## src/rtl/sar_opa_pkg.sv

```systemverilog
// Shared types for the SAR residue-opamp phase sequencer: FSM states, phase bundle
// and the helper that maps a state to its static switch pattern.
package sar_opa_pkg;

    typedef enum logic [3:0] {
        ST_OFF,
        ST_WARMUP,
        ST_IDLE,
        ST_AZ,
        ST_NOV_A,
        ST_SAMPLE,
        ST_NOV_S,
        ST_AMP,
        ST_DONE
    } opa_state_t;

    typedef struct packed {
        logic opa_en;
        logic phi_smp;
        logic phi_smp_e;
        logic phi_amp;
        logic phi_az;
    } opa_phase_t;

    localparam opa_phase_t PHASE_ALL_OFF = '0;

    // phi_smp_e is not derivable from the state alone; the caller fills it in.
    function automatic opa_phase_t phase_of(input opa_state_t s);
        opa_phase_t p;
        p         = PHASE_ALL_OFF;
        p.opa_en  = (s != ST_OFF);
        p.phi_smp = (s == ST_SAMPLE);
        p.phi_amp = (s == ST_AMP);
        p.phi_az  = (s == ST_AZ);
        return p;
    endfunction

endpackage

```

## src/rtl/sar_phase_timer.sv

```systemverilog
// Loadable down-counter used to time sequencer phases; saturates at zero and
// flags expiry when it reads zero.
module sar_phase_timer #(
    parameter int CNT_W = 8
) (
    input  logic             clk,
    input  logic             rst_n,
    input  logic             load,
    input  logic [CNT_W-1:0] load_val,
    input  logic             tick,
    output logic [CNT_W-1:0] value,
    output logic             expired
);

    logic [CNT_W-1:0] r_cnt;

    always_ff @(posedge clk or negedge rst_n) begin
        if (!rst_n) begin
            r_cnt <= '0;
        end else if (load) begin
            r_cnt <= load_val;
        end else if (tick && (r_cnt != '0)) begin
            r_cnt <= r_cnt - 1'b1;
        end
    end

    assign value   = r_cnt;
    assign expired = (r_cnt == '0);

endmodule

```

## src/rtl/sar_opamp_phase_ctrl.sv

```systemverilog
// Residue-opamp power/phase sequencer: warm-up, then sample / gap / amplify per start.
// Optional autozero phase ahead of sampling is enabled by defining OPAMP_AUTOZERO_EN.
module sar_opamp_phase_ctrl
    import sar_opa_pkg::*;
#(
    parameter int CNT_W      = 8,
    parameter int WARMUP_CYC = 64,
    parameter int SAMPLE_CYC = 8,
    parameter int NOV_CYC    = 1,
    parameter int AMP_CYC    = 16,
    parameter int AZ_CYC     = 8
) (
    input  logic clk,
    input  logic rst_n,
    input  logic pd_req,
    input  logic start,
    output logic ready,
    output logic busy,
    output logic done,
    output logic opa_en,
    output logic phi_smp,
    output logic phi_smp_e,
    output logic phi_amp,
    output logic phi_az
);

    if ((WARMUP_CYC < 1) || (WARMUP_CYC > 2**CNT_W) ||
        (SAMPLE_CYC < 1) || (SAMPLE_CYC > 2**CNT_W) ||
        (NOV_CYC    < 1) || (NOV_CYC    > 2**CNT_W) ||
        (AMP_CYC    < 1) || (AMP_CYC    > 2**CNT_W) ||
        (AZ_CYC     < 1) || (AZ_CYC     > 2**CNT_W)) begin : g_cyc_range_err
        $error("sar_opamp_phase_ctrl: every *_CYC must be within 1..2**CNT_W");
    end

    localparam logic [CNT_W-1:0] LD_WARM = CNT_W'(WARMUP_CYC - 1);
    localparam logic [CNT_W-1:0] LD_SMP  = CNT_W'(SAMPLE_CYC - 1);
    localparam logic [CNT_W-1:0] LD_NOV  = CNT_W'(NOV_CYC - 1);
    localparam logic [CNT_W-1:0] LD_AMP  = CNT_W'(AMP_CYC - 1);
    localparam logic [CNT_W-1:0] LD_AZ   = CNT_W'(AZ_CYC - 1);

`ifdef OPAMP_AUTOZERO_EN
    localparam opa_state_t ST_CONV_FIRST = ST_AZ;
`else
    localparam opa_state_t ST_CONV_FIRST = ST_SAMPLE;
`endif

    opa_state_t       r_state;
    opa_state_t       w_nxt_state;
    opa_phase_t       r_phase;
    opa_phase_t       w_phase_nxt;
    logic             r_ready;
    logic             r_busy;
    logic             r_done;
    logic             w_load;
    logic             w_tick;
    logic             w_expired;
    logic [CNT_W-1:0] w_load_val;
    logic [CNT_W-1:0] w_cnt;

    sar_phase_timer #(
        .CNT_W (CNT_W)
    ) u_timer (
        .clk      (clk),
        .rst_n    (rst_n),
        .load     (w_load),
        .load_val (w_load_val),
        .tick     (w_tick),
        .value    (w_cnt),
        .expired  (w_expired)
    );

    // Power-down dominates every state, including a pending start.
    always_comb begin
        w_nxt_state = r_state;
        if (pd_req) begin
            w_nxt_state = ST_OFF;
        end else begin
            case (r_state)
                ST_OFF:             w_nxt_state = ST_WARMUP;
                ST_WARMUP:          if (w_expired) w_nxt_state = ST_IDLE;
                ST_IDLE, ST_DONE:   w_nxt_state = start ? ST_CONV_FIRST : ST_IDLE;
                ST_AZ:              if (w_expired) w_nxt_state = ST_NOV_A;
                ST_NOV_A:           if (w_expired) w_nxt_state = ST_SAMPLE;
                ST_SAMPLE:          if (w_expired) w_nxt_state = ST_NOV_S;
                ST_NOV_S:           if (w_expired) w_nxt_state = ST_AMP;
                ST_AMP:             if (w_expired) w_nxt_state = ST_DONE;
                default:            w_nxt_state = ST_OFF;
            endcase
        end
    end

    // Every state change is an entry into a new phase, so it reloads the timer.
    always_comb begin
        w_load = (w_nxt_state != r_state);
        w_tick = ~w_load;
        case (w_nxt_state)
            ST_WARMUP:          w_load_val = LD_WARM;
            ST_AZ:              w_load_val = LD_AZ;
            ST_NOV_A, ST_NOV_S: w_load_val = LD_NOV;
            ST_SAMPLE:          w_load_val = LD_SMP;
            ST_AMP:             w_load_val = LD_AMP;
            default:            w_load_val = '0;
        endcase
    end

    // The early bottom-plate switch drops one cycle before the sample phase ends,
    // i.e. it is high whenever the upcoming counter value is non-zero.
    always_comb begin
        w_phase_nxt           = phase_of(w_nxt_state);
        w_phase_nxt.phi_smp_e = (w_nxt_state == ST_SAMPLE) &&
                                (w_load ? (w_load_val != '0) : (w_cnt > CNT_W'(1)));
`ifndef OPAMP_AUTOZERO_EN
        w_phase_nxt.phi_az    = 1'b0;
`endif
    end

    always_ff @(posedge clk or negedge rst_n) begin
        if (!rst_n) begin
            r_state <= ST_OFF;
            r_phase <= PHASE_ALL_OFF;
            r_ready <= 1'b0;
            r_busy  <= 1'b0;
            r_done  <= 1'b0;
        end else begin
            r_state <= w_nxt_state;
            r_phase <= w_phase_nxt;
            r_ready <= (w_nxt_state == ST_IDLE) || (w_nxt_state == ST_DONE);
            r_busy  <= (w_nxt_state == ST_AZ)     || (w_nxt_state == ST_NOV_A) ||
                       (w_nxt_state == ST_SAMPLE) || (w_nxt_state == ST_NOV_S) ||
                       (w_nxt_state == ST_AMP);
            r_done  <= (w_nxt_state == ST_DONE);
        end
    end

    assign ready     = r_ready;
    assign busy      = r_busy;
    assign done      = r_done;
    assign opa_en    = r_phase.opa_en;
    assign phi_smp   = r_phase.phi_smp;
    assign phi_smp_e = r_phase.phi_smp_e;
    assign phi_amp   = r_phase.phi_amp;
    assign phi_az    = r_phase.phi_az;

endmodule

```

## config.mk

```make
export PLATFORM = ihp-sg13g2
export DESIGN_NAME = sar_opamp_phase_ctrl
export DESIGN_NICKNAME = d
export VERILOG_FILES = /design/src/rtl/sar_opa_pkg.sv /design/src/rtl/sar_phase_timer.sv /design/src/rtl/sar_opamp_phase_ctrl.sv
export SDC_FILE = /design/constraint.sdc
export NUM_CORES = 1
export LEC_CHECK = 0
export BUFFER_PORTS_ARGS = -buffer_cell sg13g2_buf_4
export CAP_MARGIN = 20
export CORE_MARGIN = 20
export CORE_UTILIZATION = 40
export CTS_CLUSTER_DIAMETER = 150
export DETAILED_ROUTE_END_ITERATION = 8
export GPL_ROUTABILITY_DRIVEN = 0
export SLEW_MARGIN = 20
export SYNTH_ARGS = -nofsm -noshare
export SYNTH_HDL_FRONTEND = slang
export SYNTH_SLANG_ARGS = --single-unit
```

## constraint.sdc

```tcl
create_clock -name clk -period 1.1 [get_ports clk]
set_clock_uncertainty 0.15 [all_clocks]
set_input_delay 0.055 -clock clk [delete_from_list [all_inputs] [get_ports clk]]
set_output_delay 0.055 -clock clk [all_outputs]
set_load 0.05 [all_outputs]
```

# --- Word-level counts from Yosys, hierarchy flattened ---
# Index checks and enable logic that the tools add are counted.
word_totals:
  register_bits: 19
  elab_cells: 57
  out_inout_bits: 8
op_classes:
  n_reduce_logical: 15
  n_eq_ne: 17
  mux: 13
  bitwise_logic: 1
  addsub: 1
  n_lt_le_gt_ge: 1
ops:
  columns: ["op", "count"]
  rows:
  - ["4-bit by 3-bit equality test with 1-bit output (second input constant)", 8]
  - ["4-bit case mux with 8 select lines", 1]
  - ["4-bit two-way mux", 7]
  - ["6-bit case mux with 3 select lines", 1]
  - ["4-bit by 2-bit equality test with 1-bit output (second input constant)", 4]
  - ["8-bit two-way mux", 2]
  - ["8-bit nonzero test", 2]
  - ["4-bit by 1-bit equality test with 1-bit output (second input constant)", 2]
  - ["4-bit equality test (second input constant)", 2]
  - ["8-bit by 1-bit > comparator with 1-bit output (second input constant)", 1]
  - ["8-bit zero test", 1]
  - ["8-bit by 1-bit subtractor with 8-bit output (second input constant)", 1]
  - ["1-bit logical OR", 5]
  - ["4-bit zero test", 1]
  - ["4-bit inequality test", 1]
  - ["4-bit nonzero test", 1]
  - ["2-bit OR reduction", 2]
  - ["3-bit two-way mux", 1]
  - ["1-bit logical AND", 2]
  - ["2-bit nonzero test", 1]
  - ["1-bit two-way mux", 1]
  - ["1-bit NOT", 1]

# --- Depth between registers and ports, before layout ---
# Gate-level depths: netlist (run 1).
depth:
  depth_word: 10
  depth_mapped: 6
  ltp_nobuf: 5

# --- Cells and area by module ---
# Synthesis (run 1) repeated with hierarchy kept, for this count alone.
unflattened:
  cells_unflattened: 131
  hier_area_um2: 2011.9
modules_own_cells:
  columns: ["mod", "seq_area_each_um2", "n_inst", "cells_per_inst", "area_each_um2"]
  rows:
  - ["sar_opamp_phase_ctrl", 489.9, 1, 79, 1166.6]
  - ["sar_phase_timer", 391.9, 1, 52, 845.4]

# --- Least setup slack after synthesis (run 1) ---
# OpenSTA, ideal clock, no wires.
synth_path:
  path_type: "reg2reg"
  start: "register done (netlist name)"
  end: "register u_timer.r_cnt[4] (netlist: u_timer.value[4])"
  synth_period_minus_slack_ps: 1338
  slack_ps: -238
  t_arrival_ps: 1060
  stages_incl_launch_ff: 7
  t_required_ps: 821
  path_cell_list: "dfrbpq_1 -> buf_4 -> xor2_1 -> nand3_1 -> o21ai_1 -> nand4_1 -> o21ai_1"
synth_lines:
  columns: ["element", "line_no", "rtl"]
  rows:
  - ["end signal, assigned", "sar_phase_timer.sv:21", "r_cnt <= load_val;"]
  - ["end signal, assigned", "sar_phase_timer.sv:23", "r_cnt <= r_cnt - 1'b1;"]
  - ["end, declared", "sar_phase_timer.sv:15", "logic [CNT_W-1:0] r_cnt;"]

# --- Worst setup path in the final report (run 1) ---
layout_path:
  start: "register u_timer.r_cnt[2] (netlist: u_timer.value[2])"
  end: "register r_busy (netlist: busy)"
layout_between:
  elab_chain_cells: 9
layout_rtl:
  columns: ["element", "line_no", "rtl"]
  rows:
  - ["8-bit zero test *", "sar_phase_timer.sv:28", "assign expired = (r_cnt == '0);"]
  - ["4-bit two-way mux, or another cell as far along", "sar_opamp_phase_ctrl.sv:86", "ST_AMP: if (w_expired) w_nxt_state = ST_DONE;"]
  - ["4-bit case mux with 8 select lines *", "sar_opamp_phase_ctrl.sv:78", "case (r_state)"]
  - ["4-bit two-way mux *", "sar_opamp_phase_ctrl.sv:75", "if (pd_req) begin"]
  - ["via w_nxt_state[2]", "sar_opamp_phase_ctrl.sv:48", "opa_state_t w_nxt_state;"]
  - ["4-bit by 2-bit equality test with 1-bit output or 4-bit by 3-bit equality test with 1-bit output (tied branches)", "sar_opamp_phase_ctrl.sv:128", "r_busy <= (w_nxt_state == ST_AZ) || (w_nxt_state == ST_NOV_A) ||"]
  - ["1-bit logical OR (2 in a row)", "sar_opamp_phase_ctrl.sv:128", null]
  - ["1-bit logical OR", "sar_opamp_phase_ctrl.sv:129", "(w_nxt_state == ST_SAMPLE) || (w_nxt_state == ST_NOV_S) ||"]
  - ["1-bit logical OR *", "sar_opamp_phase_ctrl.sv:129", null]
  - ["end signal, assigned", "sar_opamp_phase_ctrl.sv:128", null]
  - ["end, declared", "sar_opamp_phase_ctrl.sv:52", "logic r_busy;"]
# The timed path passes the listed nets; every way through them passes the cells marked *.
# A chain may end at the register's enable or synchronous reset.

==> results of run 1 <==
worst paths after layout:
kind	slack (ns)	start	cells past startpoint	to
min in group asynchronous	0.29	rst_n	2	u_timer.value[3]$_DFFE_PN0P_
worst min register to register	0.25	u_timer.value[0]$_DFFE_PN0P_	2	u_timer.value[0]$_DFFE_PN0P_
worst max-delay path	-0.22	u_timer.value[2]$_DFFE_PN0P_	5	busy$_DFF_PN0_
worst max register to register	-0.22	u_timer.value[2]$_DFFE_PN0P_	5	busy$_DFF_PN0_
max in group asynchronous	0.26	rst_n	3	opa_en$_DFF_PN0_
worst min-delay path	0.09	pd_req	3	r_state[2]$_DFF_PN0_
worst register-to-register path, stage delays in order, from the launching register on:
cell and delay [ns]:
dfrbpq_2 0.20, nor4_2 0.20, nand4_1 0.21, a221oi_1 0.24, nor2_2 0.10, or2_1 0.11
sequential cells by signal, summed over array words and instances, names as in the netlist:
signal and flops:
u_timer.value 8, r_state 3, busy 1, done 1
opa_en 1, phi_amp 1, phi_smp 1, phi_smp_e 1
ready 1
metal layers:
layer / vias up / part of all wire [%] / wire length, um / track usage [%]
Metal1: 719 / - / - / -
Metal2: 655 / 53 / 2662 / 15.04
Metal3: 56 / 41 / 2079 / 8.432
Metal4: 0 / 5.7 / 288 / 0
Metal5: - / 0 / 0 / 0
power groups by stage:
| stage | Clock (uW) | Sequential, uW | Combinational (uW) |
|---|---|---|---|
| final | 330 | 959 | 266 |
| after global routing | 366 | 961 | 294 |
| after CTS | 341 | 958 | 249 |
| after detailed placement | 0 | 967 | 235 |
| after global placement | 0 | 965 | 230 |
| after floorplan | 0 | 981 | 121 |
cells by family (layout without fill, tap and decap cells):
| group | Yosys count | in the layout | share of synthesized area [%] |
|---|---|---|---|
| AND/OR/NAND/NOR | 68 | 68 | 30.41 |
| XOR/XNOR | 4 | 4 | 2.602 |
| other | 1 | 1 | 0.3252 |
| flip-flops | 18 | 18 | 39.51 |
| AO/OA/AOI/OAI | 41 | 41 | 18.12 |
| buffers and inverters | 14 | 96 | 6.505 |
| multiplexers | 3 | 3 | 2.520 |
cells in the final DEF (no fill, tap or decap), drive strengths merged:
master / n
inv: 9
nor2b: 8
nor3: 11
o21ai: 21
nand2b: 6
a21o: 4
buf: 85
a21oi: 10
or3: 1
or2: 4
nand4: 3
nor4: 5
xnor2: 2
a22oi: 4
nand2: 8
nor2: 7
mux2: 3
nand3: 3
tielo: 1
nand3b: 2
and3: 2
xor2: 2
or4: 4
and2: 4
dfrbpq: 18
dlygate4sd3: 2
a221oi: 2
area by class of cell:
type	instances	area [um2]	area share [%]
clock inverter	2	10.89	0.3538
inverter	7	43.55	1.415
timing repair buffer	81	753.0	24.47
sequential	18	898.1	29.19
multi-input combinational	116	1285	41.75
clock buffer	6	79.83	2.594
tie	1	7.258	0.2358
repair_timing:
item / 4_1_cts / 5_1_grt
hold buffers: 2 / 0
pin swaps: 17 / 11
setup endpoints to repair: 17 / 17
hold endpoints to repair: 5 / 0
gates resized for setup: 13 / 12
setup buffers: 9 / 2
metrics by stage:
stage / power [uW] / hold slack (ns) / instances / TNS, ns
2_1_floorplan: 1102 / 0.002008 / 149 / -0.6561
3_3_place_gp: 1195 / 0.06472 / 212 / -2.193
3_5_place_dp: 1202 / 0.06638 / 212 / -2.620
4_1_cts: 1547 / 0.06094 / 229 / -2.048
5_1_grt: 1622 / 0.08465 / 231 / -3.762
6_report: 1556 / 0.08803 / 231 / -2.664
==> key figures, run 1 <==
Status
  – Status: complete, but fails checks
  – Failing checks: setup timing

Pwr
  – Sw frac: 20.52%
  – Leakage: 0.1572 uW
  – PwrDens: 505.5 mW/mm2
  – Internal power: 1236 uW
  – Sequential Power Share: 61.6%
  – Psw: 319.2 uW
  – VDD IR-drop max: 1.755 mV
  – Comb power frac: 17.1%
  – Clk pwr share: 21.2%

Die
  – Tap cell count: 0
  – Initial Util: 41.77%
  – Core Rows: 19
  – Die X: 114.7 um
  – DIE AREA: 0.01315 mm2
  – Core box area: 0.005343 mm2
  – IO Count: 12
  – Vert. Die Dim: 114.7 um

Synthesis
  – Top cells by count, synth: o21ai_1, dfrbpq_1, nor3_1, a21oi_1, nor2b_1
  – Cells after Synth: 149
  – Post-synthesis sequential area ratio: 39.51%
  – Area fraction of the dominant cell type after synthesis: 39.51%
  – Cell Area, Synth: 0.002232 mm2
  – Leading post-synthesis cells by cell area: dfrbpq_1, o21ai_1, nor3_1
  – Main flop type after synthesis: dfrbpq_1
  – Dominant cell by count in the synthesized netlist: o21ai_1
  – Syn nets: 153
  – Yosys warnings: 1
  – Syn Area/Cell: 14.98 um2
  – Synth Register Bits: 18
  – Synth cell types: 34
  – Post-synth top area cell: dfrbpq_1

GRT
  – First-pass GRT wire length: 8.164 mm
  – Gr ovfl total: 0
  – Largest net degree at the start of global routing: 9
  – Vias in the first global route: 1408
  – All-Layer GR Usage: 5.660%
  – Initial antenna violation count: 0

Clock tree
  – CTS tree: built
  – Clk root buf: buf_4
  – Worst skew pair latency: 0.18 ns
  – H-tree levels: 2
  – Clk buf depth: 2
  – CTS Buf Count: 5
  – Clk sink count: 18
  – CTS clk-pin slew, worst paths: 0.04 ns

Finish
  – Fill cell count: 312
  – N_diodes: 0
  – Final net count: 234
  – Synth-to-layout area growth: 37.89%
  – Share of layout cells above drive strength 1: 27.27%
  – Final core occ: 57.59%
  – Design Area, Final: 0.003077 mm2

STA
  – Slew Viols, Final: 0
  – Final min period: 1.316 ns
  – Final hold vios: 0
  – Max-fanout violation count: 0
  – PnR worst setup slack: -0.2158 ns
  – Rel. slew slack: 91.98%
  – RSZ-0062 raised after global routing: yes
  – F_max: 760.0 MHz
  – Slew @ Worst Pin: 0.2010 ns
  – # setup viols final: 17
  – Ratio of final minimum period to clock period: 119.6%

Setup path
  – CP Max Fanout: 4
  – Crit path arrival time: 1.24 ns
  – Delay-heaviest family, CP: simple AND/OR/NAND/NOR gates
  – Critical setup path kind: reg2reg
  – CP max stage delay: 0.24 ns
  – Bufs and invs on worst path: 0
  – Crit path launch type: flop
  – Critical path cell sequence: nor4_2 -> nand4_1 -> a221oi_1 -> nor2_2 -> or2_1
  – Worst setup EP type: flop
  – CP max stage cell: a221oi_1
  – Worst endpoint required time: 1.02 ns

Placement
  – Setup WS pre-CTS: -0.2034 ns
  – Placed cell areas: 0.002772 mm2
  – Port Buffer Count: 10
  – Final HPWL DP: 3.962 mm

Worst hold path
  – Worst hold path type: in2reg

Routing
  – Initial DRC count: 69
  – First-pass iteration count of the detailed router: 5
  – ANT nets after route: 0
  – WL/cell: 21.77 um
  – DRC: 0
  – Vias per cell: 6.190
  – Final WL: 5.030 mm
  – Via count: 1430

Run
  – Max Cap Viol: 0
No activity file was read; power rests on OpenSTA's default activity.
==> run 2, diff against run 1 <==
--- a/config.mk
+++ b/config.mk
@@ -7,6 +7,7 @@
 export LEC_CHECK = 0
 export BUFFER_PORTS_ARGS = -buffer_cell sg13g2_buf_4
 export CAP_MARGIN = 20
+export CORE_ASPECT_RATIO = 0.7
 export CORE_MARGIN = 20
 export CORE_UTILIZATION = 40
 export CTS_CLUSTER_DIAMETER = 150
==> run 2 against run 1 <==
The run still ends with setup timing unresolved. First-iteration DRC count is 20% higher. Count of clock-buffer cells in the layout stayed put. Clock power grew 2%. Sequential power about the same. Worst setup slack worse by 0.065 ns. Wire length up 6.3%. Cell count rose by 2.2%. Hold slack got worse by 0.064 ns. Total power increased by 1.3%. Critical path type unchanged. Largest power group unchanged.
==> key figures, run 2 (synthesis gave the netlist of run 1 again) <==
Status
  – Status: complete, but fails checks
  – Failing checks: setup timing

Die
  – Vert. Die Dim: 102.5 um
  – Die X: 129.3 um
  – Core Rows: 15
  – Initial Util: 44.32%
  – Core box area: 0.005035 mm2
  – Tap cell count: 0
  – IO Count: 12
  – DIE AREA: 0.01325 mm2

Setup path
  – Crit path launch type: flop
  – End point of the critical path: u_timer.value[3]$_DFFE_PN0P_
  – FF-to-FF Start: u_timer.value[3]$_DFFE_PN0P_
  – Register-to-Register Path Depth: 7
  – Reg2reg setup slack: -0.28 ns
  – CP Max Fanout: 3
  – Critical path cell sequence: nor4_2 -> buf_2 -> nand2_2 -> a221oi_1 -> buf_1 -> nand4_1 -> o21ai_1
  – Worst endpoint required time: 1.00 ns
  – Reg-to-reg endpoint: u_timer.value[3]$_DFFE_PN0P_
  – CP startpoint: u_timer.value[3]$_DFFE_PN0P_
  – Critical setup path kind: reg2reg
  – CP max stage cell: dfrbpq_2
  – Worst setup EP type: flop
  – Crit path arrival time: 1.28 ns
  – CP max stage delay: 0.20 ns

Finish
  – Final net count: 239
  – Design Area, Final: 0.003114 mm2
  – Synth-to-layout area growth: 39.51%
  – Number of flip-flops under the largest register name: 8
  – N_diodes: 0
  – Share of layout cells above drive strength 1: 27.54%
  – Most frequent cells in the layout: buf_1, o21ai_1, buf_4
  – Most common cell after layout, fill and taps aside: buf_1

STA
  – Max-fanout violation count: 0
  – Final min period: 1.381 ns
  – RSZ-0062 raised after global routing: yes
  – Slew @ Worst Pin: 0.2063 ns
  – PnR worst setup slack: -0.2812 ns
  – # setup viols final: 16
  – F_max: 724.0 MHz
  – Slew Viols, Final: 0
  – Worst hold slack: 0.02357 ns
  – Rel. slew slack: 91.77%
  – Ratio of final minimum period to clock period: 125.6%
  – Final hold vios: 0

Placement
  – Final HPWL DP: 3.787 mm
  – Port Buffer Count: 10
  – Placed cell areas: 0.002754 mm2

Routing
  – Via count: 1429
  – DRC: 0
  – Metal2 WL: 2.506 mm
  – Metal3 wire len: 2.646 mm
  – Vias per cell: 6.055
  – Initial DRC count: 83
  – DR WL Metal4: 195 um
  – Final WL: 5.348 mm
  – First-pass iteration count of the detailed router: 4
  – ANT nets after route: 0
  – WL/cell: 22.66 um

GRT
  – First-pass GRT wire length: 8.496 mm
  – Gr ovfl total: 0
  – Vias in the first global route: 1425
  – Initial antenna violation count: 0
  – All-Layer GR Usage: 5.579%
  – Largest net degree at the start of global routing: 9

Worst hold path
  – Worst hold path type: in2reg

Clock tree
  – Worst skew pair latency: 0.18 ns
  – H-tree levels: 2
  – Clk buf depth: 2
  – Clk sink count: 18
  – CTS Buf Count: 5
  – CTS clk-pin slew, worst paths: 0.04 ns
  – CTS tree: built
  – Clk root buf: buf_4

Run
  – Max Cap Viol: 0

Pwr
  – PwrDens: 506.3 mW/mm2
  – VDD IR-drop max: 6.875 mV
  – Leakage: 0.1400 uW
run 2: timing repair:
item | CTS | global route
resized for setup | 19 | 7
setup endpoints to repair | 16 | 17
endpoints found under the hold margin | 9 | 0
setup buffers | 12 | 8
pin swaps | 14 | 17
hold buffers | 2 | 0
run 2: layer usage:
layer	up-vias	GRT usage (%)	part of all wire (%)
Metal1	718	-	-
Metal2	668	12.47	47
Metal3	43	10.03	49
Metal4	0	0	3.6
Metal5	-	0	0
run 2: area by class of cell:
cell class                 instances  area [um2]
fill                             274        1921
multi-input combinational        116        1281
sequential                        18       899.9
timing repair buffer              86       792.9
clock buffer                       6       79.83
inverter                           7       41.73
clock inverter                     2       10.89
tie                                1       7.258
run 2: worst min-delay path by stage:
stage                     depth (start not counted)  slack, ns   start                      endpoint
after floorplan                                   0      0.002   rst_n                busy$_DFF_PN0_
after global placement                            1       0.13   rst_n  u_timer.value[7]$_DFFE_PN0P_
after detailed placement                          1       0.12   rst_n  u_timer.value[3]$_DFFE_PN0P_
after CTS                                         3      0.008  pd_req              opa_en$_DFF_PN0_
after global routing                              3       0.05  pd_req          r_state[1]$_DFF_PN0_
final                                             3       0.02  pd_req              opa_en$_DFF_PN0_
run 2: per-stage QoR:
stage	util (%)	setup WS, ns	power [uW]	setup TNS (ns)	cells
after global routing	61.84	-0.3102	1634	-3.469	236
after CTS	60.72	-0.1637	1562	-1.847	232
after detailed placement	54.70	-0.1988	1196	-2.133	210
after floorplan	-	-0.1191	1102	-0.6561	149
after global placement	54.70	-0.1965	1193	-2.033	210
final	61.84	-0.2812	1576	-2.726	236
run 2: critical path, delay by kind of cell (launching register included):
| family | cells | cell delay (ns) |
|---|---|---|
| simple gates | 3 | 0.39 |
| flops | 1 | 0.20 |
| buf+inv | 2 | 0.24 |
| compound gates | 2 | 0.27 |
run 2: where the power goes:
part           internal (uW)  switching, uW
Clock                    183            153
Sequential               937           22.9
Combinational            126            155
==> run 3, diff against run 2 <==
--- a/config.mk
+++ b/config.mk
@@ -8,11 +8,11 @@
 export BUFFER_PORTS_ARGS = -buffer_cell sg13g2_buf_4
 export CAP_MARGIN = 20
 export CORE_ASPECT_RATIO = 0.7
-export CORE_MARGIN = 20
 export CORE_UTILIZATION = 40
 export CTS_CLUSTER_DIAMETER = 150
 export DETAILED_ROUTE_END_ITERATION = 8
 export GPL_ROUTABILITY_DRIVEN = 0
+export PLACE_DENSITY = 0.67
 export SLEW_MARGIN = 20
 export SYNTH_ARGS = -nofsm -noshare
 export SYNTH_HDL_FRONTEND = slang
==> run 3 against run 2 <==
The run still ends with setup timing unresolved. Sequential cell count is the same. Count of clock-buffer cells in the layout is the same. Non-clock buffer count shrank 1. Clock power is essentially flat. Sequential share of layout area grew 0.50 points. Sequential power is essentially flat. Global-route usage grew 0.51 points. Wire length shrank 4.4%. Critical path depth shrank 1. First-iteration DRC count grew 47%. Critical path type unchanged. Critical endpoint unchanged. Largest power group unchanged.
==> key figures, run 3 (synthesis gave the netlist of run 1 again) <==
Setup path
  – Reg-to-reg endpoint: u_timer.value[3]$_DFFE_PN0P_
  – Reg2reg setup slack: -0.28 ns
  – FF-to-FF Start: u_timer.value[2]$_DFFE_PN0P_
  – CP Max Fanout: 4
  – Critical setup path kind: reg2reg
  – Crit path arrival time: 1.29 ns
  – End point of the critical path: u_timer.value[3]$_DFFE_PN0P_
  – Register-to-Register Path Depth: 6
  – Worst endpoint required time: 1.01 ns
  – Worst setup EP type: flop
  – Crit path launch type: flop
  – CP startpoint: u_timer.value[2]$_DFFE_PN0P_

STA
  – Final min period: 1.379 ns
  – Slew @ Worst Pin: 0.2242 ns
  – Max-fanout violation count: 0
  – Slew Viols, Final: 0
  – RSZ-0062 raised after global routing: yes
  – F_max: 724.9 MHz
  – Final hold vios: 0
  – Worst hold slack: 0.06801 ns
  – Rel. slew slack: 91.06%
  – PnR worst setup slack: -0.2794 ns
  – Ratio of final minimum period to clock period: 125.4%
  – # setup viols final: 16
  – Setup TNS: -3.082 ns

Pwr
  – Comb power frac: 17.4%
  – Internal power: 1239 uW
  – Sequential Power Share: 61.3%
  – VDD IR-drop max: 3.548 mV
  – PwrDens: 513.8 mW/mm2
  – Leakage: 0.1616 uW
  – Sw frac: 20.91%
  – Psw: 327.5 uW
  – Pwr Total: 1566 uW
  – Clk pwr share: 21.3%

Routing
  – ANT nets after route: 0
  – DR WL Metal4: 184 um
  – DRC: 0
  – Via count: 1396
  – Initial DRC count: 122
  – WL/cell: 21.76 um
  – Final WL: 5.114 mm
  – Metal3 wire len: 2.439 mm
  – First-pass iteration count of the detailed router: 4
  – Vias per cell: 5.940
  – Metal2 WL: 2.491 mm

Clock tree
  – H-tree levels: 2
  – Clk sink count: 18
  – Clk root buf: buf_4
  – Clk buf depth: 2
  – Worst skew pair latency: 0.19 ns
  – CTS clk-pin slew, worst paths: 0.04 ns
  – CTS Buf Count: 5
  – CTS tree: built

Run
  – Max Cap Viol: 0

GRT
  – Vias in the first global route: 1432
  – GRT busiest layer: Metal2
  – Initial antenna violation count: 0
  – First-pass GRT wire length: 8.323 mm
  – GR Layer Usage Metal2: 14.98%
  – All-Layer GR Usage: 6.088%
  – Largest net degree at the start of global routing: 9
  – Metal4 Resource Use GR: 0%
  – Gr ovfl total: 0
  – Metal3 Resource Use GR: 10.06%

Placement
  – Setup WS pre-CTS: -0.2413 ns
  – Placed instance count: 215
  – Final HPWL DP: 3.995 mm
  – Port Buffer Count: 10

Finish
  – Number of flip-flops under the largest register name: 8
  – Share of layout cells above drive strength 1: 23.83%
  – Most common cell after layout, fill and taps aside: buf_1
  – Most frequent cells in the layout: buf_1, o21ai_1, buf_4
  – N_diodes: 0
  – Fill cell count: 314
  – Final non-filler cell total: 235
  – Final net count: 238
  – Synth-to-layout area growth: 36.59%

Die
  – DIE AREA: 0.01212 mm2
  – Initial Util: 41.55%
  – Vert. Die Dim: 97.50 um
  – Core Rows: 16
  – Die X: 124.3 um
  – Tap cell count: 0
  – Core box area: 0.005371 mm2
  – IO Count: 12

Status
  – Failing checks: setup timing
  – Status: complete, but fails checks

Worst hold path
  – Worst hold path type: in2reg
  – Hold path cells: 3
-- run 3: changes by cell type in the layout (fill, tap and decap cells not counted), moves of 2 or more --
cell / change
buf_1: +4
a21oi_1: -3
a21oi_2: +3
nand2_1: +3
nand2_2: -3
buf_8: -2
dfrbpq_1: +2
dfrbpq_2: -2
-- run 3: worst min-delay path by stage --
stage / startpoint / end / slack [ns]
2_1_floorplan: rst_n / busy$_DFF_PN0_ / 0.002
3_3_place_gp: rst_n / phi_smp_e$_DFF_PN0_ / 0.09
3_5_place_dp: rst_n / phi_smp$_DFF_PN0_ / 0.09
4_1_cts: pd_req / opa_en$_DFF_PN0_ / 0.04
5_1_grt: pd_req / r_state[1]$_DFF_PN0_ / 0.08
6_report: pd_req / opa_en$_DFF_PN0_ / 0.07
-- run 3: per-layer routing --
layer,vias to the layer above,part of all wire [%]
Metal4,0,3.6
Metal2,633,49
Metal5,-,0
Metal1,721,-
Metal3,42,48
-- run 3: critical path, cell delays in order, from the launching register on --
cell,delay [ns]
dfrbpq_2,0.20
nor4_2,0.20
buf_1,0.12
nand3_1,0.14
mux2_1,0.18
nand4_1,0.18
o21ai_1,0.07
-- run 3: final cells by class --
class	instances	area (um2)	area share, %
repair buffers	85	734.8	24.11
clock buffers	6	79.83	2.619
clock inverters	2	10.89	0.3571
flip-flops and latches	18	896.3	29.40
tie cells	1	7.258	0.2381
multi-input cells	116	1279	41.96
inverters	7	39.92	1.310
-- run 3: power groups by stage --
stage / Combinational [uW] / Clock, uW / Sequential [uW]
3_3_place_gp: 230 / 0 / 968
4_1_cts: 256 / 342 / 959
6_report: 273 / 334 / 960
2_1_floorplan: 121 / 0 / 981
5_1_grt: 297 / 367 / 961
3_5_place_dp: 234 / 0 / 971
-- run 3: timing repair --
item / CTS / global route
setup endpoints to repair: 17 / 17
endpoints found under the hold margin: 2 / 0
setup buffers: 10 / 4
hold buffers: 1 / 0
gates resized for setup: 5 / 7
pin swaps: 9 / 15
-- run 3: metrics by stage --
stage               area [um2]  util (%)
floorplan                 2272         -
global placement          2798     52.09
detailed placement        2798     52.09
CTS                       3005     55.95
global route              3048     56.76
finish                    3048     56.76
